## src/rtl/rll_key_pkg.sv

```systemverilog
// Shared definitions for the RLL16 key loader: FSM state encoding and
// default parameter values.
package rll_key_pkg;

  localparam int KEY_WIDTH_DEF = 16;
  localparam int MAX_FAIL_DEF  = 3;

  typedef enum logic [1:0] {
    IDLE   = 2'd0,
    SHIFT  = 2'd1,
    LOCKED = 2'd2
  } rll_key_state_t;

endpackage

```

## src/rtl/rll_key_shreg.sv

```systemverilog
// Shadow shift register for the serial key, MSB first, with a running
// XOR of every data bit shifted in and a synchronous clear.
module rll_key_shreg
  import rll_key_pkg::*;
#(
  parameter int WIDTH = KEY_WIDTH_DEF
) (
  input  logic             clk,
  input  logic             rst,
  input  logic             clear_i,
  input  logic             shift_i,
  input  logic             bit_i,
  output logic [WIDTH-1:0] shadow_o,
  output logic             parity_o
);

  logic [WIDTH-1:0] shadow_q;
  logic             parity_q;

  always_ff @(posedge clk) begin
    if (rst || clear_i) begin
      shadow_q <= '0;
      parity_q <= 1'b0;
    end else if (shift_i) begin
      shadow_q <= {shadow_q[WIDTH-2:0], bit_i};
      parity_q <= parity_q ^ bit_i;
    end
  end

  assign shadow_o = shadow_q;
  assign parity_o = parity_q;

endmodule

```

## src/rtl/rll_key_loader.sv

```systemverilog
// Bit-serial key loader: checks even parity over key plus parity bit,
// commits the key atomically and locks out after repeated failures.
module rll_key_loader
  import rll_key_pkg::*;
#(
  parameter int KEY_WIDTH = KEY_WIDTH_DEF,
  parameter int MAX_FAIL  = MAX_FAIL_DEF
) (
  input  logic                 clk,
  input  logic                 rst,
  input  logic                 load_start,
  input  logic                 bit_in,
  input  logic                 bit_valid,
  output logic                 bit_ready,
  output logic [KEY_WIDTH-1:0] key_out,
  output logic                 key_good,
  output logic                 commit,
  output logic                 load_err,
  output logic                 lockout
);

  localparam int CW = $clog2(KEY_WIDTH + 1);
  localparam int FW = $clog2(MAX_FAIL + 1);

  rll_key_state_t state_q, state_d;
  logic [CW-1:0]        cnt_q, cnt_d;
  logic [FW-1:0]        fail_q, fail_d;
  logic [KEY_WIDTH-1:0] key_q, key_d;
  logic                 good_q, good_d;
  logic                 commit_q, commit_d;
  logic                 err_q, err_d;
  logic                 lock_q, lock_d;
  logic                 ready_q, ready_d;

  logic                 clear, shift, accept, parity;
  logic [KEY_WIDTH-1:0] shadow;
  logic [FW-1:0]        fail_inc;

  rll_key_shreg #(.WIDTH(KEY_WIDTH)) u_shreg (
    .clk      (clk),
    .rst      (rst),
    .clear_i  (clear),
    .shift_i  (shift),
    .bit_i    (bit_in),
    .shadow_o (shadow),
    .parity_o (parity)
  );

  // ready_q is high exactly while in SHIFT, so it doubles as the accept gate
  assign accept   = bit_valid & ready_q;
  assign fail_inc = fail_q + FW'(1);

  always_comb begin
    state_d  = state_q;
    cnt_d    = cnt_q;
    fail_d   = fail_q;
    key_d    = key_q;
    good_d   = good_q;
    commit_d = 1'b0;
    err_d    = 1'b0;
    lock_d   = lock_q;
    clear    = 1'b0;
    shift    = 1'b0;
    case (state_q)
      IDLE: begin
        if (load_start) begin
          clear   = 1'b1;
          cnt_d   = '0;
          state_d = SHIFT;
        end
      end
      SHIFT: begin
        if (load_start) begin
          clear = 1'b1;
          cnt_d = '0;
        end else if (accept) begin
          if (cnt_q < CW'(KEY_WIDTH)) begin
            shift = 1'b1;
            cnt_d = cnt_q + CW'(1);
          end else if ((parity ^ bit_in) == 1'b0) begin
            key_d    = shadow;
            good_d   = 1'b1;
            commit_d = 1'b1;
            fail_d   = '0;
            state_d  = IDLE;
          end else begin
            err_d = 1'b1;
            if (fail_q != FW'(MAX_FAIL)) fail_d = fail_inc;
            if (fail_inc == FW'(MAX_FAIL)) begin
              key_d   = '0;
              good_d  = 1'b0;
              lock_d  = 1'b1;
              state_d = LOCKED;
            end else begin
              state_d = IDLE;
            end
          end
        end
      end
      LOCKED: begin
        key_d  = '0;
        good_d = 1'b0;
        lock_d = 1'b1;
      end
      default: state_d = IDLE;
    endcase
    ready_d = (state_d == SHIFT);
  end

  always_ff @(posedge clk) begin
    if (rst) begin
      state_q  <= IDLE;
      cnt_q    <= '0;
      fail_q   <= '0;
      key_q    <= '0;
      good_q   <= 1'b0;
      commit_q <= 1'b0;
      err_q    <= 1'b0;
      lock_q   <= 1'b0;
      ready_q  <= 1'b0;
    end else begin
      state_q  <= state_d;
      cnt_q    <= cnt_d;
      fail_q   <= fail_d;
      key_q    <= key_d;
      good_q   <= good_d;
      commit_q <= commit_d;
      err_q    <= err_d;
      lock_q   <= lock_d;
      ready_q  <= ready_d;
    end
  end

  assign bit_ready = ready_q;
  assign key_out   = key_q;
  assign key_good  = good_q;
  assign commit    = commit_q;
  assign load_err  = err_q;
  assign lockout   = lock_q;

endmodule

```

## config.mk

```make
export PLATFORM = ihp-sg13g2
export DESIGN_NAME = rll_key_loader
export DESIGN_NICKNAME = d
export VERILOG_FILES = /design/src/rtl/rll_key_pkg.sv /design/src/rtl/rll_key_shreg.sv /design/src/rtl/rll_key_loader.sv
export SDC_FILE = /design/constraint.sdc
export NUM_CORES = 1
export LEC_CHECK = 0
export BUFFER_PORTS_ARGS = -buffer_cell sg13g2_buf_2
export CELL_PAD_IN_SITES_DETAIL_PLACEMENT = 0
export CELL_PAD_IN_SITES_GLOBAL_PLACEMENT = 2
export CORE_MARGIN = 25
export CORE_UTILIZATION = 41
export DETAILED_ROUTE_END_ITERATION = 10
export GPL_TIMING_DRIVEN = 0
export PLACE_DENSITY_LB_ADDON = 0.1
export SYNTH_ARGS = -nofsm -noshare
export SYNTH_HDL_FRONTEND = slang
export SYNTH_SLANG_ARGS = --single-unit
```

## constraint.sdc

```tcl
create_clock -name clk -period 2.89 [get_ports clk]
set_input_delay 0.578 -clock clk [delete_from_list [all_inputs] [get_ports clk]]
set_output_delay 0.578 -clock clk [all_outputs]
set_load 0.02 [all_outputs]
```

==> flow_metrics.tcl, run 1 <==
set metrics [dict create \
    path_clk_slew_ns 0.05 \
    fanout_violations 0 \
    hp-class "reg2reg" \
    viasPerCell 5.14 \
    drtAntennaViolNets 0 \
    required_ns 2.99 \
    cts_htree_levels 3 \
    grt_overflow 0 \
    ys_types 25 \
    core-area_sq_um 8620 \
    dp_hpwl_mm 4.85 \
    fmax_mhz 575 \
    status "finished, final reports clean" \
    area_growth_syn_to_layout_pct 20.7 \
    die_w_um 146 \
    min_period_over_period 0.602 \
    cts_buffers 9 \
    relSlewSlack 0.879 \
    cts_resized 0 \
    synth_commonest_cells "dfrbpq_1, nand2_1, a21oi_1" \
    worstMarginPinSlew_ns 0.303 \
    synth_top_area_frac 0.598 \
    cts-root-buf "buf_4" \
    drive_above_1_share 0.145 \
    gp_congestion 0.483 \
    clk_latency_ns 0.24 \
    powerDensity_nw_per_um2 256 \
    clk_path_buf_depth 2 \
    cp_slowest_cell "buf_1" \
    grt_pass1_vias 1716 \
    grt_max_degree 9 \
    cpMostUsedCell "buf_1" \
    vdd_drop_max_uv 2750 \
    vias 1593 \
    yosys-top-cells-area "dfrbpq_1, nand2_1, a21oi_1" \
    postCtsSetupRepairBufs 0 \
    initial_core_util 0.437 \
    grt_pass1_wl_mm 10.6 \
    cp_top_family "buffers and inverters" \
    tns_ns 0 \
    holdWs_ns 0.297 \
    fin_skew_ns 0.00912 \
    ys_ff_latch 46 \
    drtPass1Iterations 5 \
    max_stage_delay_ns 0.24 \
    seq_area_frac_synth 0.598 \
    syn_area_sq_um 3770 \
    cts_tree "done" \
    finalSetupViolCount 0 \
    finalHoldViolCount 0 \
    io_buffers 24 \
    rows 24 \
    synthCells 217 \
    layout.nets 315 \
    n_antenna_cell 0 \
    critPathKind "in2reg" \
    synth.most_common_cell "dfrbpq_1" \
    antenna_found_initial 0 \
    total_power_mw 1.16 \
    path_max_fanout 8 \
    cts_hold_buffers 0 \
    cp_cell_sequence "buf_2, nand3b_1, buf_4, buf_1, nor4_2, buf_1, buf_8, buf_1, nand3_1, o21ai_1" \
    drv_slew 0 \
    critPathBufInv 6 \
    critical_path_arrival_ns 1.84 \
    cts_sinks 46 \
    die_area_sq_um 21300 \
    startpoint_type "primary input" \
    wl_per_cell_um 21.1 \
    dp_cells 299 \
    cp-end-kind "register" \
    num_tap_cells 0 \
    io_pins 26 \
    synth_top_area_cell "dfrbpq_1" \
    fin_area_sq_um 4550 \
    rsz0062_at_grt "false" \
    placed_area_sq_um 4410 \
    ys_warn_count 1 \
    die_h_um 146 \
    layout_min_cycle_time_ns 1.74 \
    synthFlopType "dfrbpq_1" \
    drv_cap 0 \
    post-route-drc-count 0 \
    grt_usage 0.0445 \
    drt_iter0_drc 67 \
    p_leak_nw 265 \
    wirelength_mm 6.54 \
    synth.avg_cell_area_sq_um 17.4 \
    final_cell_count_no_fill 310 \
]
[final cells by class]
cell class | count | area [sq um]
fillers | 529 | 4070
flip-flops and latches | 46 | 2250
multi-input cells | 132 | 1190
tie cells | 46 | 334
repair buffers | 37 | 312
plain buffers | 14 | 187
clock buffers | 9 | 131
inverters | 24 | 131
clock inverters | 2 | 10.9
[sequential cells by signal (all words and copies together) (netlist names)]
register          flops
key_out              16
u_shreg.shadow_o     16
cnt_q                 5
fail_q                2
state_q               2
commit                1
key_good              1
load_err              1
lockout               1
u_shreg.parity_o      1
[through the flow]
step	utilization	setup WS, ns
after floorplan	-	1.46
after global placement	0.500	1.16
after detailed placement	0.511	0.900
after CTS	0.528	1.14
after global routing	0.528	1.05
final	0.528	1.15
[cell families (layout without fill, tap and decap cells)]
kind of cell	Yosys count	after routing	share of synthesized area
flip-flops	46	46	0.598
multiplexers	1	1	0.00481
AO/OA/AOI/OAI	48	48	0.119
other	1	46	0.00193
XOR/XNOR	1	1	0.00385
buffers and inverters	38	86	0.0843
AND/OR/NAND/NOR	82	82	0.188
[worst min-delay path, delay by kind of cell (launching register included)]
kind               cells  cell delay (ns)
AOI/OAI and AO/OA      1             0.04
and+or+nand+nor        1             0.04
DFF                    1             0.19
[placed cells by master, fill, tap and decap left out]
cell type | Yosys | layout
a221oi_1 | 1 | 1
nor2b_1 | 2 | 2
tiehi | 1 | 46
or3_2 | 1 | 1
buf_4 | 2 | 11
nand2b_1 | 4 | 4
nor4_1 | 3 | 3
a21o_1 | 2 | 2
inv_1 | 24 | 26
buf_8 | 4 | 4
mux2_1 | 1 | 1
nor2_1 | 6 | 6
nand3b_1 | 3 | 3
nand3_1 | 16 | 16
dfrbpq_1 | 46 | 46
buf_1 | 5 | 18
nor3_2 | 1 | 1
nand2_1 | 38 | 38
or3_1 | 1 | 1
xnor2_1 | 1 | 1
buf_2 | 3 | 27
nor4_2 | 1 | 1
nor3_1 | 6 | 6
a21oi_1 | 25 | 25
o21ai_1 | 20 | 20
[layer usage]
layer	part of all wire	vias up	global-route usage	wire [um]
Metal2	0.53	690	0.112	3490
Metal4	0.0060	0	0	39
Metal5	0	-	0	0
Metal3	0.46	12	0.0711	3010
Metal1	-	891	-	-
[power breakdown]
| group | internal, mW | switching, mW | total (mW) |
|---|---|---|---|
| logic | 0.0129 | 0.0285 | 0.0414 |
| clock network | 0.117 | 0.144 | 0.261 |
| registers | 0.859 | 0.000849 | 0.860 |
[final timing paths]
check / start / endpoint / slack [ns] / depth (start not counted)
setup / recovery: bit_valid / key_out[11]$_SDFFE_PP0P_ / 1.15 / 10
hold / removal: u_shreg.shadow_o[15]$_SDFFE_PP0P_ / key_out[15]$_SDFFE_PP0P_ / 0.30 / 2
setup reg to reg: cnt_q[4]$_SDFFE_PP0P_ / key_out[11]$_SDFFE_PP0P_ / 1.31 / 9
hold reg to reg: u_shreg.shadow_o[15]$_SDFFE_PP0P_ / key_out[15]$_SDFFE_PP0P_ / 0.30 / 2
No activity file was read; power rests on OpenSTA's default activity.
==> run 2, diff against run 1 <==
- CORE_UTILIZATION: 41 -> 39
- clock period: 2.89 -> 1.7 ns (I/O delays scaled with it)
==> flow_metrics.tcl, run 2 (synthesized netlist as in run 1, its figures left out) <==
set metrics [dict create \
    path_max_fanout 8 \
    fanout_violations 0 \
    post-route-drc-count 0 \
    cts_sinks 46 \
    drv_slew 0 \
    area_growth_syn_to_layout_pct 20.8 \
    grt_max_degree 9 \
    cts_tree "done" \
    postCtsSetupRepairBufs 0 \
    layout_common_cells "dfrbpq_1, tiehi, nand2_1" \
    fmax_mhz 663 \
    layout.nets 315 \
    worstMarginPinSlew_ns 0.289 \
    viasPerCell 5.05 \
    drtAntennaViolNets 0 \
    hp-class "reg2reg" \
    finalHoldViolCount 0 \
    cp-end-kind "register" \
    rsz0062_at_grt "false" \
    critical_path_arrival_ns 1.62 \
    grt_pass1_vias 1696 \
    drt_iter0_drc 65 \
    drive_above_1_share 0.148 \
    io_pins 26 \
    drv_cap 0 \
    io_buffers 24 \
    wl_per_cell_um 20.5 \
    grt_overflow 0 \
    path_clk_slew_ns 0.05 \
    die_area_sq_um 22000 \
    cts_buffers 9 \
    die_w_um 148 \
    n_antenna_cell 0 \
    dp_hpwl_mm 4.87 \
    status "finished, final reports clean" \
    finalSetupViolCount 0 \
    layout_setup_ws_ns 0.192 \
    drtPass1Iterations 3 \
    fin_skew_ns 0.00608 \
    die_h_um 148 \
    p_leak_nw 305 \
    wirelength_mm 6.36 \
    powerDensity_nw_per_um2 432 \
    tns_ns 0 \
    rows 25 \
    initial_core_util 0.409 \
    grt_pass1_wl_mm 10.2 \
    startpoint_type "register" \
    post-place-ws_ns -0.0137 \
    antenna_found_initial 0 \
    min_period_over_period 0.887 \
    clk_latency_ns 0.23 \
    vias 1565 \
    final_cell_count_no_fill 310 \
    cts-root-buf "buf_4" \
    gp_congestion 0.485 \
    cts_htree_levels 3 \
    clk_path_buf_depth 2 \
    dp_cells 299 \
    vdd_drop_max_uv 3120 \
    core-area_sq_um 9210 \
    critPathKind "reg2reg" \
    grt_usage 0.0427 \
    layout_min_cycle_time_ns 1.51 \
    relSlewSlack 0.885 \
    required_ns 1.81 \
    num_tap_cells 0 \
]
==> run 2: timing repair <==
item | 4_1_cts | 5_1_grt
hold buffers | 0 | 0
hold endpoints to repair | 0 | 0
resized for setup | 0 | 1
endpoints found under the setup margin | 0 | 2
==> run 2: final timing paths <==
path                                          start                        to  slack, ns  depth (start not counted)
setup / recovery              state_q[0]$_SDFF_PP0_  key_out[12]$_SDFFE_PP0P_       0.19                          9
hold / removal    u_shreg.shadow_o[15]$_SDFFE_PP0P_  key_out[15]$_SDFFE_PP0P_       0.29                          2
setup reg to reg              state_q[0]$_SDFF_PP0_  key_out[12]$_SDFFE_PP0P_       0.19                          9
hold reg to reg   u_shreg.shadow_o[15]$_SDFFE_PP0P_  key_out[15]$_SDFFE_PP0P_       0.29                          2
==> run 2: final cells by class <==
class	instances	area, sq um
buffer	14	187
tie	46	334
clock inverter	2	10.9
inverter	24	131
multi-input combinational	132	1190
fill	558	4660
timing repair buffer	37	314
clock buffer	9	131
sequential	46	2250
==> run 2: worst max-delay path: stages, from the launching register on <==
cell and delay, ns:
dfrbpq_1 0.22, nand3b_1 0.10, buf_4 0.09, buf_1 0.14, or3_2 0.20, o21ai_1 0.09
buf_2 0.17, buf_8 0.11, buf_1 0.17, o21ai_1 0.10
==> run 2: metal layers <==
| layer | up-vias | wire length, um | part of all wire | track usage |
|---|---|---|---|---|
| Metal1 | 893 | - | - | - |
| Metal2 | 666 | 3260 | 0.51 | 0.100 |
| Metal3 | 6 | 3080 | 0.48 | 0.0731 |
| Metal4 | 0 | 13 | 0.0020 | 0 |
| Metal5 | - | 0 | 0 | 0 |
==> run 2: metrics by stage <==
| step | power [mW] | util | cell area (sq um) | hold WS (ns) |
|---|---|---|---|---|
| global placement | 1.55 | 0.468 | 4310 | 0.279 |
| finish | 1.97 | 0.494 | 4550 | 0.293 |
| detailed placement | 1.55 | 0.479 | 4410 | 0.285 |
| CTS | 1.99 | 0.494 | 4550 | 0.297 |
| floorplan | 1.53 | - | 4100 | 0.253 |
| global route | 2.04 | 0.494 | 4550 | 0.297 |
==> run 2: power by group <==
| group | switching (mW) | total, mW | internal (mW) |
|---|---|---|---|
| logic | 0.0476 | 0.0696 | 0.0220 |
| clock network | 0.237 | 0.435 | 0.198 |
| registers | 0.00156 | 1.46 | 1.46 |
==> run 3, diff against run 2 <==
- CORE_UTILIZATION: 39 -> 40
- CTS_BUF_LIST: not set -> sg13g2_buf_8
==> flow_metrics.tcl, run 3 (synthesized netlist as in run 1, its figures left out) <==
set metrics [dict create \
    status "finished, final reports clean" \
    final_cell_count_no_fill 310 \
    critPathBufInv 5 \
    cp_cell_sequence "nand3b_1, buf_4, buf_1, or3_2, o21ai_1, buf_2, buf_8, buf_1, o21ai_1" \
    grt_usage 0.0426 \
    layout.filler_cells 561 \
    clk_path_buf_depth 2 \
    io_buffers 24 \
    relSlewSlack 0.875 \
    post-route-drc-count 0 \
    metal2_usage 0.101 \
    fmax_mhz 658 \
    drtPass1Iterations 4 \
    post-place-ws_ns -0.0265 \
    holdWs_ns 0.286 \
    cp-end-kind "register" \
    area_growth_syn_to_layout_pct 22.9 \
    rows 25 \
    powerDensity_nw_per_um2 475 \
    viasPerCell 5.05 \
    startpoint_type "register" \
    initial_core_util 0.413 \
    cts_buffers 9 \
    vias 1565 \
    fin_area_sq_um 4630 \
    io_pins 26 \
    required_ns 1.75 \
    grt_busiest_layer "Metal2" \
    placed_area_sq_um 4410 \
    routedLengthmetal2_mm 3.30 \
    cts_htree_levels 3 \
    total_power_mw 2.20 \
    tns_ns 0 \
    grt_use_metal3 0.0725 \
    dp_cells 299 \
    cts_tree "done" \
    layout_setup_ws_ns 0.180 \
    layout.nets 315 \
    antenna_found_initial 0 \
    grt_overflow 0 \
    num_tap_cells 0 \
    rsz0062_at_grt "false" \
    vdd_drop_max_uv 5670 \
    worstMarginPinSlew_ns 0.312 \
    cp_top_family "buffers and inverters" \
    critical_path_arrival_ns 1.57 \
    path_clk_slew_ns 0.03 \
    gp_congestion 0.479 \
    drv_slew 0 \
    drt_iter0_drc 51 \
    cts-root-buf "buf_8" \
    core-area_sq_um 9120 \
    wl_per_cell_um 20.4 \
    die_h_um 147 \
    wl_metal3_mm 3.00 \
    drv_cap 0 \
    fin_skew_ns 0.00264 \
    cts_sinks 46 \
    die_w_um 147 \
    cp.depth 9 \
    min_period_over_period 0.894 \
    grt_max_degree 9 \
    fanout_violations 0 \
    dp_hpwl_mm 4.77 \
    n_antenna_cell 0 \
    metal4_length_um 21 \
    wirelength_mm 6.32 \
    layout_min_cycle_time_ns 1.52 \
    cts_hold_buffers 0 \
    path_max_fanout 8 \
    drtAntennaViolNets 0 \
    fin_util 0.508 \
    max_stage_delay_ns 0.21 \
    critPathKind "reg2reg" \
    grt_pass1_wl_mm 10.1 \
    holdPathStages 2 \
    cp_slowest_cell "dfrbpq_1" \
    worst-r2r-cell-count 9 \
    use_metal4 0 \
    layout_common_cells "dfrbpq_1, tiehi, nand2_1" \
    hp-class "reg2reg" \
    clk_latency_ns 0.17 \
    grt_pass1_vias 1696 \
    die_area_sq_um 21600 \
    drive_above_1_share 0.148 \
    p_leak_nw 292 \
    finalHoldViolCount 0 \
    finalSetupViolCount 0 \
]
[run 3: what timing repair did]
action | 4_1_cts | 5_1_grt
resized for setup | 0 | 1
setup buffers | 0 | 0
setup endpoints to repair | 0 | 2
[run 3: routing by layer]
| metal | vias to the layer above | share of wire |
|---|---|---|
| Metal1 | 893 | - |
| Metal2 | 666 | 0.52 |
| Metal3 | 6 | 0.47 |
| Metal4 | 0 | 0.0033 |
| Metal5 | - | 0 |
[run 3: area by class of cell]
class	count	area [sq um]	share of cell area
clock inverters	2	10.9	0.00235
flip-flops and latches	46	2250	0.486
tie cells	46	334	0.0721
multi-input cells	132	1190	0.257
plain buffers	14	187	0.0403
inverters	24	131	0.0282
repair buffers	37	314	0.0678
clock buffers	9	212	0.0458
[run 3: path summary, 6_finish.rpt]
path | start | endpoint | slack, ns
hold / removal | u_shreg.shadow_o[15]$_SDFFE_PP0P_ | key_out[15]$_SDFFE_PP0P_ | 0.29
setup / recovery | state_q[0]$_SDFF_PP0_ | key_out[10]$_SDFFE_PP0P_ | 0.18
setup reg to reg | state_q[0]$_SDFF_PP0_ | key_out[10]$_SDFFE_PP0P_ | 0.18
hold reg to reg | u_shreg.shadow_o[15]$_SDFFE_PP0P_ | key_out[15]$_SDFFE_PP0P_ | 0.29
[run 3: where the power goes]
group	total [mW]	switching, mW	internal [mW]
clock	0.661	0.268	0.392
sequential	1.47	0.00162	1.47
combinational	0.0696	0.0476	0.0220
[run 3: worst min-delay path, cell delays in order (launching register included)]
cell,delay [ns]
dfrbpq_1,0.17
nand3_1,0.04
o21ai_1,0.04
